This run uses the IHP SG13G2 PDK with a modified .lib file. The gates' delay, capacitance and power values were changed, so the results differ from those of the original IHP SG13G2. The other PDK files (.lef, .gds, wire RC) are unchanged.

## config.mk

```make
export PLATFORM = ihp-sg13g2
export DESIGN_NAME = serial_add2_ctrl
export DESIGN_NICKNAME = d
export VERILOG_FILES = /design/src/rtl/serial_add2_pkg.sv /design/src/rtl/shift2_reg.sv /design/src/rtl/serial_add2_ctrl.sv
export SDC_FILE = /design/constraint.sdc
export NUM_CORES = 1
export LEC_CHECK = 0
export BUFFER_PORTS_ARGS = -buffer_cell sg13g2_buf_2
export CORE_UTILIZATION = 49
export CTS_CLUSTER_SIZE = 5
export DETAILED_ROUTE_END_ITERATION = 7
export GPL_ROUTABILITY_DRIVEN = 0
export LIB_FILES = /design/modified/sg13g2_stdcell_typ_1p20V_25C.lib
export PLACE_DENSITY = 0.75
export SETUP_SLACK_MARGIN = 0.2
export SYNTH_ARGS = -nofsm -noshare
export SYNTH_HDL_FRONTEND = slang
export SYNTH_SLANG_ARGS = --single-unit
```

## constraint.sdc

```tcl
create_clock -name clk -period 0.8 [get_ports clk]
set_input_delay 0.16 -clock clk [delete_from_list [all_inputs] [get_ports clk]]
set_output_delay 0.16 -clock clk [all_outputs]
set_load 0.01 [all_outputs]
```

## src/rtl/serial_add2_pkg.sv

```systemverilog
// Shared types and helpers for the serial 2-bit-slice adder sequencer.
package serial_add2_pkg;

  typedef enum logic [1:0] {IDLE, RUN, DONE} state_t;

  localparam int unsigned SLICE_W = 2;

  function automatic int unsigned cnt_width(input int unsigned width);
    int unsigned slices;
    slices = width / SLICE_W;
    return (slices <= 2) ? 1 : $clog2(slices);
  endfunction

endpackage

```

## src/rtl/shift2_reg.sv

```systemverilog
// WIDTH-bit register: synchronous clear, parallel load, shift right by one slice with top insert.
module shift2_reg
  import serial_add2_pkg::*;
#(
  parameter int unsigned WIDTH = 8
) (
  input  logic               clk_i,
  input  logic               clr_i,
  input  logic               load_i,
  input  logic               shift_i,
  input  logic [WIDTH-1:0]   d_i,
  input  logic [SLICE_W-1:0] ins_i,
  output logic [SLICE_W-1:0] lo_o,
  output logic [WIDTH-1:0]   shifted_o
);

  logic [WIDTH-1:0] data_q, data_d, shifted;

  if (WIDTH == SLICE_W) begin : g_narrow
    assign shifted = ins_i;
  end else begin : g_wide
    assign shifted = {ins_i, data_q[WIDTH-1:SLICE_W]};
  end

  always_comb begin
    data_d = data_q;
    if (clr_i)        data_d = '0;
    else if (load_i)  data_d = d_i;
    else if (shift_i) data_d = shifted;
  end

  always_ff @(posedge clk_i) begin
    data_q <= data_d;
  end

  assign lo_o      = data_q[SLICE_W-1:0];
  assign shifted_o = shifted;

endmodule

```

## src/rtl/serial_add2_ctrl.sv

```systemverilog
// Sequencer adding two WIDTH-bit operands through an external 2-bit adder, LSB slice first.
// Optional overflow flag output enabled by defining SERIAL_ADD2_OVF_EN.
module serial_add2_ctrl
  import serial_add2_pkg::*;
#(
  parameter int unsigned WIDTH = 8
) (
  input  logic             clk,
  input  logic             rst,
  input  logic             start,
  input  logic [WIDTH-1:0] a,
  input  logic [WIDTH-1:0] b,
  input  logic             cin,
  output logic             busy,
  output logic             done,
  output logic [WIDTH-1:0] sum,
  output logic             cout,
`ifdef SERIAL_ADD2_OVF_EN
  output logic             ovf,
`endif
  output logic             add_a0,
  output logic             add_b0,
  output logic             add_a1,
  output logic             add_b1,
  output logic             add_c0,
  input  logic             add_s0,
  input  logic             add_s1,
  input  logic             add_c2
);

  localparam int unsigned CW   = cnt_width(WIDTH);
  localparam int unsigned LAST = WIDTH / SLICE_W - 1;

  if (WIDTH < 2 || (WIDTH % 2) != 0) begin : g_bad_width
    $error("serial_add2_ctrl: WIDTH must be even and >= 2");
  end

  state_t             state_q, state_d;
  logic [CW-1:0]      cnt_q;
  logic               carry_q;
  logic [WIDTH-1:0]   sum_q;
  logic               cout_q;
  logic               accept, run, last;
  logic [SLICE_W-1:0] a_lo, b_lo;
  logic [WIDTH-1:0]   s_next;
  logic [WIDTH-1:0]   unused_a_shift, unused_b_shift;
  logic [SLICE_W-1:0] unused_s_lo;

  assign accept = start && (state_q == IDLE || state_q == DONE);
  assign run    = (state_q == RUN);
  assign last   = run && (cnt_q == CW'(LAST));

  shift2_reg #(.WIDTH(WIDTH)) u_a_sh (
    .clk_i(clk), .clr_i(rst), .load_i(accept), .shift_i(run),
    .d_i(a), .ins_i('0), .lo_o(a_lo), .shifted_o(unused_a_shift)
  );

  shift2_reg #(.WIDTH(WIDTH)) u_b_sh (
    .clk_i(clk), .clr_i(rst), .load_i(accept), .shift_i(run),
    .d_i(b), .ins_i('0), .lo_o(b_lo), .shifted_o(unused_b_shift)
  );

  // Sum collector is never loaded; WIDTH/2 shifts fully overwrite any stale content.
  shift2_reg #(.WIDTH(WIDTH)) u_s_sh (
    .clk_i(clk), .clr_i(rst), .load_i(1'b0), .shift_i(run),
    .d_i('0), .ins_i({add_s1, add_s0}), .lo_o(unused_s_lo), .shifted_o(s_next)
  );

  always_ff @(posedge clk) begin
    if (rst) state_q <= IDLE;
    else     state_q <= state_d;
  end

  always_comb begin
    state_d = state_q;
    unique case (state_q)
      IDLE:    if (start) state_d = RUN;
      RUN:     if (cnt_q == CW'(LAST)) state_d = DONE;
      DONE:    state_d = start ? RUN : IDLE;
      default: state_d = IDLE;
    endcase
  end

  always_ff @(posedge clk) begin
    if (rst) begin
      carry_q <= 1'b0;
      cnt_q   <= '0;
      sum_q   <= '0;
      cout_q  <= 1'b0;
    end else if (accept) begin
      carry_q <= cin;
      cnt_q   <= '0;
    end else if (run) begin
      carry_q <= add_c2;
      cnt_q   <= cnt_q + 1'b1;
      if (last) begin
        sum_q  <= s_next;
        cout_q <= add_c2;
      end
    end
  end

`ifdef SERIAL_ADD2_OVF_EN
  logic ovf_q;
  // In the final slice a_lo[1]/b_lo[1] are the operand MSBs and add_s1 is the sum MSB.
  always_ff @(posedge clk) begin
    if (rst)       ovf_q <= 1'b0;
    else if (last) ovf_q <= (a_lo[1] == b_lo[1]) && (add_s1 != a_lo[1]);
  end
  assign ovf = ovf_q;
`endif

  always_comb begin
    add_a0 = 1'b0;
    add_a1 = 1'b0;
    add_b0 = 1'b0;
    add_b1 = 1'b0;
    add_c0 = 1'b0;
    if (run) begin
      add_a0 = a_lo[0];
      add_a1 = a_lo[1];
      add_b0 = b_lo[0];
      add_b1 = b_lo[1];
      add_c0 = carry_q;
    end
  end

  assign busy = run;
  assign done = (state_q == DONE);
  assign sum  = sum_q;
  assign cout = cout_q;

endmodule

```

## ihp-sg13g2_excerpts/config.mk

```make
# From ihp-sg13g2/config.mk (excerpt)
# The design's config.mk overrides what is set with ?=.
export DONT_USE_CELLS += \
sg13g2_lgcp_1 \
sg13g2_sighold \
sg13g2_slgcp_1 \
sg13g2_dfrbp_2
export MIN_ROUTING_LAYER    ?= Metal2
export MAX_ROUTING_LAYER    ?= Metal5
```

## ihp-sg13g2_excerpts/tech.lef

```lef
# From ihp-sg13g2/lef/sg13g2_tech.lef (excerpt)
LAYER Metal1
  TYPE ROUTING ;
  DIRECTION HORIZONTAL ;
  PITCH 0.42 ;
  WIDTH 0.16 ;
END Metal1
LAYER Metal2
  TYPE ROUTING ;
  DIRECTION VERTICAL ;
  PITCH 0.48 ;
  WIDTH 0.20 ;
END Metal2
LAYER Metal3
  TYPE ROUTING ;
  DIRECTION HORIZONTAL ;
  PITCH 0.42 ;
  WIDTH 0.20 ;
END Metal3
LAYER Metal4
  TYPE ROUTING ;
  DIRECTION VERTICAL ;
  PITCH 0.48 ;
  WIDTH 0.20 ;
END Metal4
LAYER Metal5
  TYPE ROUTING ;
  DIRECTION HORIZONTAL ;
  PITCH 0.42 ;
  WIDTH 0.20 ;
END Metal5
# From ihp-sg13g2/lef/sg13g2_stdcell.lef (excerpt)
SITE CoreSite
  CLASS CORE ;
  SIZE 0.48 BY 3.78 ;
END CoreSite
```

## ihp-sg13g2_excerpts/setRC.tcl

```tcl
# From ihp-sg13g2/setRC.tcl (excerpt)
# Resistance in kohm and capacitance in pF, per um of wire. Final timing uses extracted values instead.
set_layer_rc -layer Metal2 -resistance 2.53519E-03 -capacitance 1.69121E-04
set_layer_rc -layer Metal3 -resistance 1.54329E-03 -capacitance 1.82832E-04
set_layer_rc -layer Metal4 -resistance 6.31424E-04 -capacitance 1.66454E-04
set_layer_rc -layer Metal5 -resistance 6.84051E-04 -capacitance 8.57431E-05
set_wire_rc -signal -resistance 2.07259E-03 -capacitance 1.73072E-04
set_wire_rc -clock -resistance 2.48603E-03 -capacitance 1.44812E-04
```

## ihp-sg13g2_excerpts/modified/cells.lib

```liberty
/* Modified .lib (not the original IHP SG13G2 values) */
/* Excerpt of the modified library that the flow read. Cells: for some kinds of gate, the type with
   the most instances after synthesis (run 1). It also covers part of the worst setup path after
   layout (run 1). Some of that path's arcs have their delay table, with only the index points near
   the path's slews and loads. Of an arc's conditions, only those that set its delay on the path are
   kept. The other tables are samples, cut to their first index points. Other cells, attributes and
   tables are omitted. */
/* /design/modified/sg13g2_stdcell_typ_1p20V_25C.lib (modified) */
library (sg13g2_stdcell_typ_1p20V_25C) {
  delay_model : table_lookup;
  capacitive_load_unit (1,pf);
  leakage_power_unit : "1pW";
  time_unit : "1ns";
  voltage_unit : "1V";
  nom_voltage : 1.2;
  power_lut_template (POWER_7x7ds1) {
    variable_1 : input_transition_time;
    variable_2 : total_output_net_capacitance;
  }
  lu_table_template (TIMING_DELAY_7x7ds1) {
    variable_1 : input_net_transition;
    variable_2 : total_output_net_capacitance;
  }
  power_lut_template (passive_POWER_7x1ds1) {
    variable_1 : input_transition_time;
  }
  cell (sg13g2_a21oi_1) {
    area : 9.072;
    cell_leakage_power : 90.4368;
    pin (Y) {
      direction : "output";
      function : "!((A1*A2)+B1)";
      internal_power () {
        related_pin : "B1";
        rise_power (POWER_7x7ds1) {
          index_1 ("0.0186, 0.0966");
          index_2 ("0.001, 0.0234");
          values ( \
            "0.00238116, 0.00285625", \
            "0.00231805, 0.00259201" \
          );
        }
      }
    }
    pin (A1) {
      direction : "input";
      capacitance : 0.0020796;
    }
    pin (A2) {
      direction : "input";
      capacitance : 0.00210415;
    }
    pin (B1) {
      direction : "input";
      capacitance : 0.00198602;
    }
  }
  cell (sg13g2_a21oi_2) {
    area : 14.5152;
    pin (Y) {
      direction : "output";
      function : "!((A1*A2)+B1)";
      timing () {
        related_pin : "A2";
        timing_sense : negative_unate;
        timing_type : combinational;
        cell_rise (TIMING_DELAY_7x7ds1) {
          index_1 ("0.0186, 0.0966");
          index_2 ("0.001, 0.0468");
          values ( \
            "0.0724135, 0.263727", \
            "0.111539, 0.310776" \
          );
        }
      }
    }
    pin (A1) {
      direction : "input";
      capacitance : 0.004011;
    }
    pin (A2) {
      direction : "input";
      capacitance : 0.00419539;
    }
    pin (B1) {
      direction : "input";
      capacitance : 0.00389168;
    }
  }
  cell (sg13g2_and2_1) {
    area : 9.072;
    cell_leakage_power : 105.96;
    pin (X) {
      direction : "output";
      function : "(A*B)";
      timing () {
        related_pin : "A";
        timing_sense : positive_unate;
        timing_type : combinational;
        cell_rise (TIMING_DELAY_7x7ds1) {
          index_1 ("0.0186, 0.0966, 0.174");
          index_2 ("0.001, 0.0234, 0.039");
          values ( \
            "0.120661, 0.245849, 0.325389", \
            "0.179247, 0.306206, 0.385607", \
            "0.217692, 0.346155, 0.425967" \
          );
        }
      }
    }
    pin (A) {
      direction : "input";
      capacitance : 0.00177979;
    }
    pin (B) {
      direction : "input";
      capacitance : 0.00177528;
    }
  }
  cell (sg13g2_buf_8) {
    area : 23.5872;
    cell_leakage_power : 706.544;
    pin (X) {
      direction : "output";
      function : "A";
      timing () {
        related_pin : "A";
        timing_sense : positive_unate;
        timing_type : combinational;
        cell_rise (TIMING_DELAY_7x7ds1) {
          index_1 ("0.0186, 0.0966");
          index_2 ("0.001, 0.1872");
          values ( \
            "0.0798947, 0.184057", \
            "0.13396, 0.239804" \
          );
        }
      }
    }
    pin (A) {
      direction : "input";
      capacitance : 0.00719526;
    }
  }
  cell (sg13g2_dfrbpq_1) {
    area : 48.9888;
    cell_leakage_power : 439.044;
    pin (Q) {
      direction : "output";
      function : "IQ";
      timing () {
        related_pin : "CLK";
        timing_sense : non_unate;
        timing_type : rising_edge;
        cell_fall (TIMING_DELAY_7x7ds1) {
          index_1 ("0.0186, 0.0966");
          index_2 ("0.001, 0.0234");
          values ( \
            "0.145028, 0.196571", \
            "0.18038, 0.232042" \
          );
        }
      }
    }
    pin (CLK) {
      direction : "input";
      capacitance : 0.00229883;
      internal_power () {
        rise_power (passive_POWER_7x1ds1) {
          index_1 ("0.0186, 0.0966, 0.174");
          values ( \
            "0.00883744, 0.0085284, 0.00854952" \
          );
        }
      }
    }
    pin (D) {
      direction : "input";
      capacitance : 0.00117828;
    }
    pin (RESET_B) {
      direction : "input";
      capacitance : 0.00422193;
    }
    ff (IQ,IQN) {
      clear : "RESET_B'";
      clocked_on : "CLK";
      next_state : "D";
    }
  }
  cell (sg13g2_inv_1) {
    area : 5.4432;
    cell_leakage_power : 73.0837;
    pin (Y) {
      direction : "output";
      function : "!(A)";
    }
    pin (A) {
      direction : "input";
      capacitance : 0.00243733;
    }
  }
  cell (sg13g2_inv_4) {
    area : 10.8864;
    pin (Y) {
      direction : "output";
      function : "!(A)";
      timing () {
        related_pin : "A";
        timing_sense : negative_unate;
        timing_type : combinational;
        cell_rise (TIMING_DELAY_7x7ds1) {
          index_1 ("0.0186, 0.0966, 0.174");
          index_2 ("0.001, 0.0936");
          values ( \
            "0.0158745, 0.0801891", \
            "0.0295127, 0.120483", \
            "0.0360724, 0.152323" \
          );
        }
      }
    }
    pin (A) {
      direction : "input";
      capacitance : 0.00953793;
    }
  }
  cell (sg13g2_mux2_1) {
    area : 18.144;
    cell_leakage_power : 241.412;
    pin (X) {
      direction : "output";
      function : "(!S*A0)+(S*A1)";
      timing () {
        related_pin : "S";
        timing_sense : negative_unate;
        timing_type : combinational;
        when : "(A0 * !A1)";
        cell_fall (TIMING_DELAY_7x7ds1) {
          index_1 ("0.0186, 0.0966");
          index_2 ("0.001, 0.0234");
          values ( \
            "0.16217, 0.23948", \
            "0.201231, 0.278456" \
          );
        }
      }
    }
    pin (A0) {
      direction : "input";
      capacitance : 0.00183516;
    }
    pin (A1) {
      direction : "input";
      capacitance : 0.00190384;
    }
    pin (S) {
      direction : "input";
      capacitance : 0.0033332;
    }
  }
  cell (sg13g2_nand2_1) {
    area : 7.2576;
    cell_leakage_power : 69.0588;
    pin (Y) {
      direction : "output";
      function : "!(A*B)";
    }
    pin (A) {
      direction : "input";
      capacitance : 0.00274163;
    }
    pin (B) {
      direction : "input";
      capacitance : 0.00282921;
    }
  }
  cell (sg13g2_nand2b_2) {
    area : 14.5152;
    pin (Y) {
      direction : "output";
      function : "!(!A_N*B)";
      timing () {
        related_pin : "A_N";
        timing_sense : positive_unate;
        timing_type : combinational;
        cell_fall (TIMING_DELAY_7x7ds1) {
          index_1 ("0.0186, 0.0966, 0.174");
          index_2 ("0.001, 0.0468, 0.078");
          values ( \
            "0.08674, 0.19388, 0.262623", \
            "0.126059, 0.23343, 0.302262", \
            "0.152995, 0.261688, 0.330545" \
          );
        }
      }
    }
    pin (A_N) {
      direction : "input";
      capacitance : 0.0020897;
    }
    pin (B) {
      direction : "input";
      capacitance : 0.00533488;
    }
  }
  cell (sg13g2_nor3_1) {
    area : 9.072;
    cell_leakage_power : 54.1979;
    pin (Y) {
      direction : "output";
      function : "!(A+B+C)";
      timing () {
        related_pin : "A";
        timing_sense : negative_unate;
        timing_type : combinational;
        cell_rise (TIMING_DELAY_7x7ds1) {
          index_1 ("0.0186, 0.0966");
          index_2 ("0.001, 0.0234");
          values ( \
            "0.0783019, 0.281114", \
            "0.104387, 0.309044" \
          );
        }
      }
    }
    pin (A) {
      direction : "input";
      capacitance : 0.00258944;
    }
    pin (B) {
      direction : "input";
      capacitance : 0.00259914;
    }
    pin (C) {
      direction : "input";
      capacitance : 0.00249293;
    }
  }
  cell (sg13g2_o21ai_1) {
    area : 9.072;
    cell_leakage_power : 96.2464;
    pin (Y) {
      direction : "output";
      function : "!((A1+A2)*B1)";
      timing () {
        related_pin : "A1";
        timing_sense : negative_unate;
        timing_type : combinational;
        cell_rise (TIMING_DELAY_7x7ds1) {
          index_1 ("0.0186, 0.0966");
          index_2 ("0.001, 0.0234, 0.039");
          values ( \
            "0.0915729, 0.306369, 0.453448", \
            "0.130627, 0.350764, 0.498231" \
          );
        }
      }
      internal_power () {
        related_pin : "B1";
        rise_power (POWER_7x7ds1) {
          index_1 ("0.0186, 0.0966");
          index_2 ("0.001, 0.0234, 0.039");
          values ( \
            "0.00198506, 0.00258703, 0.00257809", \
            "0.00180529, 0.00231037, 0.00235605" \
          );
        }
      }
    }
    pin (A1) {
      direction : "input";
      capacitance : 0.00316926;
    }
    pin (A2) {
      direction : "input";
      capacitance : 0.00314016;
    }
    pin (B1) {
      direction : "input";
      capacitance : 0.00301705;
    }
  }
  cell (sg13g2_tiehi) {
    area : 7.2576;
    cell_leakage_power : 39.4849;
    pin (L_HI) {
      direction : "output";
      function : "1";
    }
  }
  cell (sg13g2_xnor2_1) {
    area : 14.5152;
    cell_leakage_power : 118.808;
    pin (Y) {
      direction : "output";
      function : "!(A^B)";
      timing () {
        related_pin : "A";
        timing_sense : non_unate;
        timing_type : combinational;
        cell_rise (TIMING_DELAY_7x7ds1) {
          index_1 ("0.0186, 0.0966, 0.174");
          index_2 ("0.001, 0.0234");
          values ( \
            "0.0794183, 0.272166", \
            "0.119629, 0.319131", \
            "0.144609, 0.359696" \
          );
        }
      }
    }
    pin (A) {
      direction : "input";
      capacitance : 0.00556557;
    }
    pin (B) {
      direction : "input";
      capacitance : 0.00503743;
    }
  }
}
```

Results with the modified .lib:
### Word-level counts from Yosys, hierarchy flattened

Index checks and enable logic that the tools add are counted.

* bits in registers: 38
* input port bits: 23

* add/sub/neg operators: 1
* equal/unequal tests: 5
* multiplexer cells: 15
* bitwise operators: 1
* reductions and logical operators: 8

Operators by type and width (count)
* $mux 8: 4
* $mux 1: 8
* $pmux 2 s3: 1
* $eq 2x2->1 const B: 2
* $mux 2: 2
* $reduce_and 3->1: 1
* $add 2x1->2 const B: 1
* $eq 2x1->1 const B: 1
* $logic_and 1x1->1: 2
* $logic_not 2->1: 1
* $ne 2x1->1 const B: 1
* $ne 2x2->1 const B: 1
* $reduce_and 2->1: 1
* $reduce_bool 2->1: 1
* $reduce_or 2->1: 1
* $logic_or 1x1->1: 1
* $not 1->1: 1

### Depth between registers and ports, before layout

Gate-level depths: netlist (run 1).

* word-level depth: 5
* depth in mapped cells: 5
* mapped depth without buffers: 4

### Cells and area by module

From an unflattened synthesis (run 1), not the netlist that was laid out.

* cells, all modules: 213
* area total of the unflattened synthesis: 3788.5 µm²

By module, submodules not included
* shift2_reg: times used 3, cells each 46, area each 832.8 µm²
* serial_add2_ctrl: times used 1, cells each 75, area each 1290.0 µm²

### Worst setup path before layout (run 1)

OpenSTA, ideal clock, no wires.

* kind: register -> register
* start: register state_q[1]
* end: register sum_q[6] (netlist: sum[6])
* setup time: 0.126 ns
* data arrival time: 0.729 ns
* path slack: -0.055 ns
* cell stages (with the launch flop): 6
* clock period less this slack: 0.855 ns
* path through: dfrbpq_1 -> nand2b_2 -> buf_8 -> buf_16 -> o21ai_1 -> a21oi_1

* longest elaborated chain between the ends: 5

Ends and longest elaborated chain
* start: declaration: RTL line serial_add2_ctrl.sv:38 `state_t state_q, state_d;`
* start signal: assignment: RTL line serial_add2_ctrl.sv:71 `else state_q <= state_d;`
* $eq 2x2->1 or $logic_not 2->1 (tied branches): RTL line serial_add2_ctrl.sv:49 `assign accept = start && (state_q == IDLE || state_q == DONE);`
* $logic_or 1x1->1: RTL line serial_add2_ctrl.sv:49
* $logic_and 1x1->1: RTL line serial_add2_ctrl.sv:49
* $not 1->1 (no source line)
* $reduce_and 3->1 (no source line) (*)
* end signal: assignment: RTL line serial_add2_ctrl.sv:97 `sum_q <= s_next;`
* end: declaration: RTL line serial_add2_ctrl.sv:41 `logic [WIDTH-1:0] sum_q;`

Mark *: on every way between the ends. The rest lies on a longest branch, timed or not.
A chain may end at the register's enable or synchronous reset.

### Worst setup path in the final report (run 1)

* start: register state_q[1]
* end: register u_b_sh.data_q[1]

* longest elaborated chain between the ends: 4

Ends and longest elaborated chain
* $eq 2x2->1 or $logic_not 2->1 (tied branches): RTL line serial_add2_ctrl.sv:49
* $logic_or 1x1->1: RTL line serial_add2_ctrl.sv:49
* $logic_and 1x1->1: RTL line serial_add2_ctrl.sv:49
* $mux 8 or $reduce_bool 2->1 (tied branches)
* end signal: assignment: RTL line shift2_reg.sv:33 `data_q <= data_d;`
* end: declaration: RTL line shift2_reg.sv:17 `logic [WIDTH-1:0] data_q, data_d, shifted;`

Parallel ways exist; a longest one is shown, timed or not.

### Cells and area after synthesis (run 1), for the excerpt's cell types

Instances and area
* dfrbpq_1: count 36, total area 1763.6 µm²
* a21oi_1: count 28, total area 254.0 µm²
* nand2_1: count 20, total area 145.2 µm²
* o21ai_1: count 18, total area 163.3 µm²
* inv_1: count 10, total area 54.4 µm²
* nor3_1: count 9, total area 81.6 µm²
* buf_8: count 6, total area 141.5 µm²
* and2_1: count 5, total area 45.4 µm²
* mux2_1: count 3, total area 54.4 µm²
* nand2b_2: count 1, total area 14.5 µm²
* xnor2_1: count 1, total area 14.5 µm²
* tiehi: count 1, total area 7.3 µm²
* other types (14): count 42, total area 440.7 µm²
* total: count 180, total area 3180.5 µm²

### Worst setup path after layout (run 1), arc by arc

Extracted parasitics: loads include the wires, and delays are computed at the effective capacitance, not at the whole load.

* kind: register -> register
* launch clock arrival: 0.3237 ns

Arc by arc
* dfrbpq_1: pins CLK -> Q, transitions rise -> fall, wire delay to the input 0.0000 ns, slew at the input 0.0552 ns, output load 0.0074 pF, cell delay 0.1764 ns, arrival at the output 0.5002 ns
* nand2b_2: pins A_N -> Y, transitions fall -> fall, wire delay to the input 0.0001 ns, slew at the input 0.0300 ns, output load 0.0221 pF, cell delay 0.1417 ns, arrival at the output 0.6420 ns
* inv_4: pins A -> Y, transitions fall -> rise, wire delay to the input 0.0003 ns, slew at the input 0.0833 ns, output load 0.0369 pF, cell delay 0.0602 ns, arrival at the output 0.7024 ns
* buf_1: pins A -> X, transitions rise -> rise, wire delay to the input 0.0007 ns, slew at the input 0.0517 ns, output load 0.0106 pF, cell delay 0.1315 ns, arrival at the output 0.8346 ns
* buf_8: pins A -> X, transitions rise -> rise, wire delay to the input 0.0001 ns, slew at the input 0.0745 ns, output load 0.0178 pF, cell delay 0.1280 ns, arrival at the output 0.9627 ns
* buf_16: pins A -> X, transitions rise -> rise, wire delay to the input 0.0003 ns, slew at the input 0.0354 ns, output load 0.0364 pF, cell delay 0.1015 ns, arrival at the output 1.0646 ns
* buf_16: pins A -> X, transitions rise -> rise, wire delay to the input 0.0004 ns, slew at the input 0.0335 ns, output load 0.0319 pF, cell delay 0.0990 ns, arrival at the output 1.1639 ns
* mux2_1: pins S -> X, transitions rise -> fall, wire delay to the input 0.0002 ns, slew at the input 0.0319 ns, output load 0.0108 pF, cell delay 0.2026 ns, arrival at the output 1.3667 ns
* a21oi_2: pins A2 -> Y, transitions fall -> rise, wire delay to the input 0.0002 ns, slew at the input 0.0659 ns, output load 0.0073 pF, cell delay 0.1230 ns, arrival at the output 1.4899 ns

* data arrival time: 1.4900 ns
* required time: 0.9997 ns
* path slack: -0.4903 ns

Results with the modified .lib:
==> key figures, run 1 <==
Placed design
  – Buffers on Ports: 38
  – Post-DP HPWL: 4630 um
  – Dpl cells: 279

Detailed routing
  – Routed Antenna Nets: 0
  – Vias: 1,708
  – Routed len/inst: 24.3 um
  – Routed WL: 7660 um
  – DRC Markers: 0
  – Router iterations before antenna repair: 4
  – Initial DRC Count: 116
  – Via/cell ratio: 5.42

STA
  – RSZ-0062 raised after global routing: true
  – Max transition margin: 0.912
  – Fin crit period: 1.29 ns
  – Worst clock skew: 0.00559 ns
  – Final TNS setup: -12.94 ns
  – Final Hold Fails: 0
  – Final worst path period share: 1.61
  – Setup ws final: -0.490 ns
  – Setup-failing EPs final: 43
  – Slew @ Worst Pin: 0.221 ns
  – Max Clock Freq: 0.775 GHz
  – Pins over their fanout limit: 0
  – Max-slew violation count: 0

Synthesis
  – Post-synthesis mux area share: 0.0234
  – Synthesis-stage register bit count: 36
  – Netlist cell types: 26
  – Synth area leaders: dfrbpq_1 (55%), a21oi_1 (8.0%), o21ai_1 (5.1%)
  – Mean post-synth cell area: 17.7 um2
  – Compound-Gate Fraction of Synth Area: 0.154
  – Largest family of logic cells by synthesized area: simple AND/OR/NAND/NOR gates
  – Post-synthesis sequential area ratio: 0.555
  – Post-synthesis simple-gate area fraction: 0.160
  – Post-Syn Area: 3180 um2
  – Syn Inst Count: 180
  – Synth area leader: dfrbpq_1
  – Area share of the largest cell type after synthesis: 0.555
  – XOR/XNOR Fraction of Synth Area: 0.00913
  – Ys Warns: 1

Critical path
  – Worst r2r src: state_q[1]
  – CP delay by family, top: buffers and inverters
  – RR Endpoint: u_b_sh.data_q[1]
  – Setup CP Type: register to register
  – R2R setup slack: -0.49 ns
  – Cell depth of the worst flop-to-flop path: 8
  – CP Capture Type: register
  – Worst endpoint data arrival time: 1.49 ns
  – CP Launch Point: state_q[1]
  – Most frequent CP cell: buf_16
  – Max FO, Critical Path: 6
  – Crit path launch type: register
  – Worst path depth: 8
  – Slowest-stage cell, CP: mux2_1
  – Critical Path RT: 1.00 ns
  – Worst Path Buf+Inv: 5
  – Worst path max stage delay: 0.20 ns
  – CP Cell Sequence: nand2b_2 > inv_4 > buf_1 > buf_8 > buf_16 > buf_16 > mux2_1 > a21oi_2

Floorplanning
  – Standard-cell rows: 20
  – Die width: 116 um
  – Die Area: 13,400 um2
  – Chip Height: 116 um
  – Num tapcells: 0
  – Core footprint: 6060 um2
  – I/O pin cnt: 39
  – Initial Util: 0.525

Finish
  – Finished Layout Cells: 315
  – Fraction of layout cells with a size suffix above 1: 0.371
  – Layout Nets: 336
  – Diodes inserted: 0
  – Syn-to-layout area delta: 53.7%

Global routing
  – Global-route usage over all layers: 0.0758
  – Vias in the first global route: 1,693
  – First-pass GRT wire length: 11,100 um
  – Initial antenna violation count: 0
  – Largest net degree at the start of global routing: 9
  – Grt ovf: 0

Power
  – Max rail drop VDD: 6.89 mV
  – LEAKAGE: 100 nW
  – PD cells: 761 nW/um2

Clock network
  – TritonCTS clock tree: built
  – Worst skew pair latency: 0.33 ns
  – H-tree Lvls: 3
  – Worst-case clock buffer depth: 2
  – CTS buffer count: 9
  – Hold buffers post-CTS: 0
  – Clock net sink count: 36
  – Reg clk slew, reported paths: 0.06 ns
  – CTS root buffer: buf_4

Hold path
  – Hold path startpoint: b[6]
  – Hold WC Path Type: input port to register
  – Hold Path Depth: 3
  – Hold path endpoint: u_b_sh.data_q[6]

Flow run
  – Maxcap violations: 0

Status
  – Failing checks: setup timing
  – Status: finished, violations left
## kinds of logic after synthesis
group,count (synthesis)
XOR/XNOR,2
flip-flops,36
multiplexers,4
AND/OR/NAND/NOR,60
buffers and inverters,25
AO/OA/AOI/OAI,52
other,1
## tightest hold or removal path: stages
cell and delay, ns:
buf_2 0.08, nand2_1 0.03, a21oi_1 0.07
## registers in the layout, summed over array words and instances, names as in the netlist
register	flops
u_s_sh.data_q	6
carry_q	1
u_a_sh.data_q	8
state_q	2
sum	8
cout	1
cnt_q	2
u_b_sh.data_q	8
## per-layer routing
| metal | share of wire | up-vias | routed length (um) | track usage |
|---|---|---|---|---|
| Metal5 | 0 | - | 0 | 0 |
| Metal3 | 0.40 | 53 | 3030 | 0.110 |
| Metal1 | - | 874 | - | - |
| Metal4 | 0.039 | 0 | 302 | 0 |
| Metal2 | 0.56 | 781 | 4320 | 0.206 |
## cell usage in the layout, fill, tap and decap left out, types with 2 or more instances in the layout
cell type and instances:
nor2_2 2, nor3_1 8, nor2b_2 2, buf_8 20, buf_16 7, buf_2 40, o21ai_1 18, a221oi_1 2
buf_1 34, dfrbpq_2 10, nand3_1 15, tiehi 36, inv_1 14, nand2_2 9, a21oi_2 14, buf_4 9
nand2_1 11, a22oi_1 4, mux2_1 3, and2_1 5, dfrbpq_1 26, a21oi_1 14, nor2_1 4
## cells in the mapped netlist
library cell and count:
nand2_1 20, buf_2 4, dfrbpq_1 36, inv_2 1, o21ai_1 18, xnor2_1 1, mux2_1 3, tiehi 1
a21oi_1 28, buf_8 6, nor3_1 9, mux2_2 1, nor2b_1 1, a221oi_1 2, nand3_1 15, inv_1 10
nor2b_2 1, buf_1 3, nor2_1 6, xor2_1 1, nand2b_1 1, nand2b_2 1, a22oi_1 4, and2_1 5
nand3b_1 1, buf_16 1
## timing repair
item,CTS,global route
resized for setup,57,29
setup endpoints to repair,52,52
setup buffers,18,5
pin swaps,20,12
hold endpoints to repair,0,0
## worst max-delay path by stage
stage | to | slack (ns)
floorplan | add_a0 | -0.04
global placement | add_c0 | -0.17
detailed placement | add_c0 | -0.22
CTS | add_c0 | -0.44
global route | u_b_sh.data_q[1] | -0.54
finish | u_b_sh.data_q[1] | -0.49
## layout make-up
type | instances | area (um2)
repair buffers | 101 | 1400
flip-flops and latches | 36 | 1780
fillers | 234 | 1170
clock buffers | 9 | 131
clock inverters | 4 | 21.8
tie cells | 36 | 261
multi-input cells | 118 | 1230
inverters | 11 | 65.3
## report_power, final
part	internal [mW]	switching, mW
logic	0.439	0.234
clock network	0.608	0.394
registers	2.02	0.0269
## stage by stage
step | hold slack, ns | power (mW) | util | setup WS, ns | instance area, um2
finish | 0.0354 | 3.72 | 0.807 | -0.490 | 4890
global route | 0.00198 | 3.85 | 0.807 | -0.542 | 4890
CTS | 0.0207 | 3.61 | 0.762 | -0.443 | 4620
detailed placement | 0.288 | 2.42 | 0.638 | -0.215 | 3860
global placement | 0.283 | 2.41 | 0.638 | -0.166 | 3860
floorplan | 0.273 | 2.35 | - | -0.0355 | 3510
Power figures use the tool's default switching activity.
==> run 2, diff against run 1 <==
- ABC_AREA: not set -> 1
- PLACE_DENSITY: 0.75 -> 0.74
Results with the modified .lib:
==> key figures, run 2 <==
Clock network
  – Worst-case clock buffer depth: 2 (unchanged)
  – Worst skew pair latency: 0.33 ns (about the same)
  – CTS buffer count: 9 (unchanged)
  – Clock net sink count: 36 (unchanged)
  – H-tree Lvls: 3 (unchanged)
  – Reg clk slew, reported paths: 0.06 ns (about the same)
  – CTS root buffer: buf_4
  – TritonCTS clock tree: built
  – Hold buffers post-CTS: 0 (unchanged)

Placed design
  – Dpl cells: 303 (+8.6%)
  – Setup WS pre-CTS: -0.105 ns (+0.111 ns)
  – DP Area: 4060 um2 (+5.2%)
  – Post-DP HPWL: 4420 um (-4.5%)
  – Buffers on Ports: 38 (unchanged)

Finish
  – Fraction of layout cells with a size suffix above 1: 0.419 (+0.0472)
  – Multi-input gate area: 1480 um2 (+20%)
  – Fin util: 0.761 (-0.0461)
  – Most common cell after layout, fill and taps aside: buf_1
  – Leading cell types in the layout, fill and taps excluded: buf_1 (41), nor2_1 (38), tiehi (36), buf_2 (36), nor2_2 (35)
  – Fill cells: 293 (+25%)
  – Reg area: 1780 um2 (+0.10%)
  – Layout Nets: 362 (+7.7%)
  – Finished Layout Cells: 344 (+9.2%)
  – Diodes inserted: 0 (unchanged)
  – Syn-to-layout area delta: 49.8%
  – Final instance area: 4930 um2 (+0.78%)

Global routing
  – First-pass GRT wire length: 10,800 um (-2.6%)
  – Global-route usage over all layers: 0.0716 (-0.00414)
  – Largest net degree at the start of global routing: 9 (unchanged)
  – Initial antenna violation count: 0 (unchanged)
  – Vias in the first global route: 1,722 (+1.7%)
  – Grt ovf: 0 (unchanged)

Critical path
  – Worst path max stage delay: 0.19 ns (about the same)
  – Slowest-stage cell, CP: dfrbpq_2
  – CP Cell Sequence: inv_4 > nand2_2 > buf_2 > nor2_2 > buf_2
  – Max FO, Critical Path: 4 (-2)
  – Critical Path RT: 0.64 ns (-0.36 ns)
  – Setup CP Type: register to output port
  – Most frequent CP cell: buf_2
  – Worst endpoint data arrival time: 0.98 ns (-0.51 ns)
  – CP delay by family, top: buffers and inverters
  – CP Capture Type: output port
  – Worst Path Buf+Inv: 3 (-2)
  – Crit path launch type: register

Power
  – Switching pwr: 672 uW (+2.7%)
  – Part of the power in combinational logic: 0.153 (-0.028)
  – Fraction of power consumed by sequential logic: 0.558 (+0.008)
  – PD cells: 753 nW/um2 (-1.0%)
  – Switching part of the total power: 0.181 (+0.00516)
  – Max rail drop VDD: 6.85 mV (-0.72%)
  – Power, Total: 3.71 mW (-0.25%)
  – LEAKAGE: 105 nW (+4.9%)
  – Internal: 3.04 mW (-0.87%)
  – Clock power share: 0.289 (+0.020)

Hold path
  – Hold WC Path Type: input port to register

Floorplanning
  – Standard-cell rows: 21 (+5.0%)
  – Chip Height: 117 um (+1.2%)
  – Num tapcells: 0 (unchanged)
  – I/O pin cnt: 39 (unchanged)
  – Die width: 117 um (+1.2%)
  – Core footprint: 6480 um2 (+6.9%)
  – Die Area: 13,700 um2 (+2.4%)
  – Initial Util: 0.508 (-0.0170)

STA
  – Max transition margin: 0.901 (-0.0112)
  – Pins over their fanout limit: 0 (unchanged)
  – Final Hold Fails: 0 (unchanged)
  – Max Clock Freq: 0.876 GHz (+13%)
  – Setup-failing EPs final: 43 (unchanged)
  – Setup ws final: -0.342 ns (+0.149 ns)
  – Final worst path period share: 1.43 (-0.186)
  – RSZ-0062 raised after global routing: true
  – Slew @ Worst Pin: 0.249 ns (+0.0282 ns)
  – Worst clock skew: 0.00624 ns (+0.000653 ns)
  – Fin crit period: 1.14 ns (-0.149 ns)
  – Max-slew violation count: 0 (unchanged)

Synthesis
  – Area share of the largest cell type after synthesis: 0.536 (-0.0184)
  – Ys flop type: dfrbpq_1
  – Mean post-synth cell area: 16.1 um2 (-8.7%)
  – Syn Inst Count: 204 (+13%)
  – Synth area leader: dfrbpq_1
  – Synthesis-stage register bit count: 36 (unchanged)
  – Count leader, synth: nor2_1
  – Synth area leaders: dfrbpq_1 (54%), nor2_1 (15%), nor2b_1 (5.0%)
  – Post-synthesis sequential area ratio: 0.536 (-0.0184)
  – Most frequent cells after synthesis: nor2_1 (69), dfrbpq_1 (36), nor2b_1 (18)
  – Post-Syn Area: 3290 um2 (+3.4%)
  – Ys Warns: 1 (unchanged)
  – Netlist cell types: 19 (-27%)

Detailed routing
  – Routed WL: 6720 um (-12%)
  – Via/cell ratio: 4.76 (-12%)
  – Routed Antenna Nets: 0 (unchanged)
  – Vias: 1,638 (-4.1%)
  – Router iterations before antenna repair: 4 (unchanged)
  – Initial DRC Count: 76 (-34%)
  – Routed len/inst: 19.5 um (-20%)
  – DRC Markers: 0 (unchanged)

Status
  – Failing checks: setup timing
  – Status: finished, violations left

Flow run
  – Maxcap violations: 0 (unchanged)
-- run 2: cell count changes in the layout (fill, tap and decap cells not counted), sizes merged, moves of 2 or more --
cell    before  now
nor3         9   22
o21ai       18    0
nor4         0    5
a221oi       2    0
nor2b        2   18
mux2         4    0
inv         15   18
a21oi       28    5
and2         5    0
nor2         6   73
nand2       20   17
a22oi        4    0
nand3       15    2
-- run 2: repair_timing --
action | CTS | global route
pin swaps | 13 | 1
setup buffers | 23 | 2
endpoints found under the setup margin | 52 | 52
gates resized for setup | 72 | 10
hold endpoints to repair | 0 | 1
-- run 2: path summary, 6_finish.rpt --
kind	startpoint	end	slack, ns	cells after the start
setup / recovery	state_q[1]	add_b1	-0.34	5
hold / removal	b[7]	u_b_sh.data_q[7]	0.03	3
setup reg to reg	state_q[1]	state_q[1]	-0.32	9
hold reg to reg	u_a_sh.data_q[0]	u_a_sh.data_q[0]	0.30	2
-- run 2: metrics by stage --
step | hold WS, ns | TNS [ns]
after floorplan | 0.268 | 0
after global placement | 0.270 | -2.05
after detailed placement | 0.271 | -2.53
after CTS | 0.0114 | -11.00
after global routing | 0.00301 | -15.56
final | 0.0332 | -12.06
-- run 2: cell type report --
type                            count  area share
Timing Repair Buffer               97       0.232
Clock buffer                       12      0.0309
Inverter                           14      0.0180
Tie cell                           36      0.0530
Clock inverter                      4     0.00442
Multi-Input combinational cell    145       0.299
Sequential cell                    36       0.362
-- run 2: cells by family after synthesis --
| logic type | synth area share |
|---|---|
| other | 0.00221 |
| DFF | 0.536 |
| AOI/OAI and AO/OA | 0.0138 |
| buffers and inverters | 0.0623 |
| and+or+nand+nor | 0.386 |
-- run 2: metal layers --
metal / routed length (um) / share of wire / track usage
Metal2: 4140 / 0.62 / 0.202
Metal3: 2550 / 0.38 / 0.0982
Metal4: 40 / 0.0060 / 0
Metal5: 0 / 0 / 0
-- run 2: worst reg2reg max path: cells and delay by family, from the launching register on --
| family | cells | stage delay [ns] |
|---|---|---|
| buffers and inverters | 6 | 0.56 |
| DFF | 1 | 0.19 |
| and+or+nand+nor | 3 | 0.25 |
-- run 2: power groups by stage --
| stage | clock network (mW) | registers (mW) | logic [mW] |
|---|---|---|---|
| 2_1_floorplan | 0 | 2.09 | 0.260 |
| 3_3_place_gp | 0 | 2.10 | 0.380 |
| 3_5_place_dp | 0 | 2.10 | 0.387 |
| 4_1_cts | 1.09 | 2.07 | 0.532 |
| 5_1_grt | 1.17 | 2.07 | 0.622 |
| 6_report | 1.07 | 2.07 | 0.568 |
==> run 3, diff against run 2 <==
- BUFFER_PORTS_ARGS: -buffer_cell sg13g2_buf_2 -> -buffer_cell sg13g2_buf_4
- CAP_MARGIN: not set -> 10
Results with the modified .lib:
==> key figures, run 3 (same netlist as run 2, synthesis figures left out) <==
Status
  – Status: finished, violations left
  – Failing checks: setup timing

Global routing
  – Vias in the first global route: 1,687 (-2.0%)
  – Grt ovf: 0 (unchanged)
  – First-pass GRT wire length: 10,800 um (-0.13%)
  – Global-route usage over all layers: 0.0713 (-0.000373)
  – Largest net degree at the start of global routing: 9 (unchanged)
  – Initial antenna violation count: 0 (unchanged)

Critical path
  – Worst endpoint data arrival time: 1.02 ns (+0.04 ns)
  – R2R setup slack: -0.38 ns (-0.06 ns)
  – CP Cell Sequence: inv_4 > nand2_2 > buf_8 > nor2_2 > buf_8
  – Worst path max stage delay: 0.19 ns (about the same)
  – CP delay by family, top: buffers and inverters
  – Setup CP Type: register to output port
  – Most frequent CP cell: buf_8
  – Crit path launch type: register
  – Max FO, Critical Path: 5 (+1)
  – Critical Path RT: 0.64 ns (about the same)
  – Worst Path Buf+Inv: 3 (unchanged)
  – Slowest-stage cell, CP: dfrbpq_2
  – CP Capture Type: output port

Floorplanning
  – Die width: 117 um (unchanged)
  – Chip Height: 117 um (unchanged)
  – Num tapcells: 0 (unchanged)
  – Standard-cell rows: 21 (unchanged)
  – I/O pin cnt: 39 (unchanged)
  – Initial Util: 0.508 (unchanged)
  – Die Area: 13,700 um2 (unchanged)
  – Core footprint: 6480 um2 (unchanged)

STA
  – Max-slew violation count: 0 (unchanged)
  – RSZ-0062 raised after global routing: true
  – Final worst path period share: 1.48 (+0.0487)
  – Max Clock Freq: 0.847 GHz (-3.3%)
  – Final Hold Fails: 0 (unchanged)
  – Slew @ Worst Pin: 0.203 ns (-0.0456 ns)
  – Setup-failing EPs final: 43 (unchanged)
  – Max transition margin: 0.919 (+0.0182)
  – Worst clock skew: 0.00674 ns (+0.000497 ns)
  – Fin crit period: 1.18 ns (+0.0389 ns)
  – Setup ws final: -0.380 ns (-0.0389 ns)
  – WHS: 0.0279 ns (-0.00532 ns)
  – Pins over their fanout limit: 0 (unchanged)

Clock network
  – Clock net sink count: 36 (unchanged)
  – Worst skew pair latency: 0.33 ns (about the same)
  – H-tree Lvls: 3 (unchanged)
  – CTS buffer count: 9 (unchanged)
  – CTS root buffer: buf_4
  – Reg clk slew, reported paths: 0.06 ns (about the same)
  – Worst-case clock buffer depth: 2 (unchanged)
  – TritonCTS clock tree: built
  – Hold buffers post-CTS: 0 (unchanged)

Detailed routing
  – Initial DRC Count: 94 (+24%)
  – Via/cell ratio: 4.83 (+1.4%)
  – Router iterations before antenna repair: 4 (unchanged)
  – Routed Antenna Nets: 0 (unchanged)
  – Vias: 1,680 (+2.6%)
  – DRC Markers: 0 (unchanged)
  – Routed WL: 6970 um (+3.7%)
  – Routed len/inst: 20.0 um (+2.5%)

Finish
  – Syn-to-layout area delta: 60.9%
  – Layout Nets: 366 (+1.1%)
  – Most common cell after layout, fill and taps aside: nor2_1
  – Diodes inserted: 0 (unchanged)
  – Fraction of layout cells with a size suffix above 1: 0.443 (+0.0239)
  – Leading cell types in the layout, fill and taps excluded: nor2_1 (43), buf_1 (41), tiehi (36)
  – Final instance area: 5290 um2 (+7.4%)

Hold path
  – Hold WC Path Type: input port to register

Flow run
  – Maxcap violations: 0 (unchanged)

Placed design
  – Buffers on Ports: 38 (unchanged)
  – DP Area: 4290 um2 (+5.6%)
  – Post-DP HPWL: 4590 um (+3.9%)

Power
  – LEAKAGE: 101 nW (-4.1%)
  – Power, Total: 3.87 mW (+4.2%)
  – PD cells: 731 nW/um2 (-3.0%)
  – Max rail drop VDD: 6.21 mV (-9.2%)
==> run 3: worst min-delay path, delay by kind of cell <==
kind | cells | cell delay [ns]
buffers and inverters | 2 | 0.11
AOI/OAI and AO/OA | 1 | 0.06
==> run 3: path summary, 6_finish.rpt <==
kind,start,end,cells past startpoint
max,state_q[1],add_a1,5
min,b[6],u_b_sh.data_q[6],3
min reg2reg,u_s_sh.data_q[3],u_s_sh.data_q[3],2
max reg2reg,state_q[1],u_a_sh.data_q[0],8
==> run 3: power by group <==
group	switching, mW	internal (mW)	total [mW]
Sequential	0.0336	2.04	2.07
Combinational	0.260	0.465	0.724
Clock	0.404	0.669	1.07
Total	0.697	3.17	3.87
==> run 3: layer usage <==
metal	wire length, um	track usage	vias to the layer above	part of all wire
Metal1	-	-	911	-
Metal2	4270	0.202	739	0.61
Metal5	12	0	-	0.0017
Metal3	2580	0.0969	28	0.37
Metal4	107	0	2	0.015
==> run 3: per-stage QoR <==
step / setup WS, ns / setup TNS (ns) / util / instances
final: -0.380 / -12.77 / 0.817 / 348
after global routing: -0.455 / -16.10 / 0.817 / 348
after CTS: -0.353 / -10.05 / 0.777 / 343
after detailed placement: -0.136 / -2.62 / 0.662 / 306
after global placement: -0.0789 / -1.97 / 0.662 / 306
after floorplan: 0.0690 / 0 / - / 239
==> run 3: area by class of cell <==
type | instances | area (um2)
inverters | 14 | 88.9
fillers | 252 | 1180
clock inverters | 4 | 21.8
repair buffers | 101 | 1470
flip-flops and latches | 36 | 1780
tie cells | 36 | 261
multi-input cells | 145 | 1520
clock buffers | 12 | 152
==> run 3: what timing repair did <==
item	in CTS	in global routing
endpoints found under the hold margin	0	1
setup buffers	21	5
pin swaps	9	7
setup endpoints to repair	52	52
resized for setup	64	37
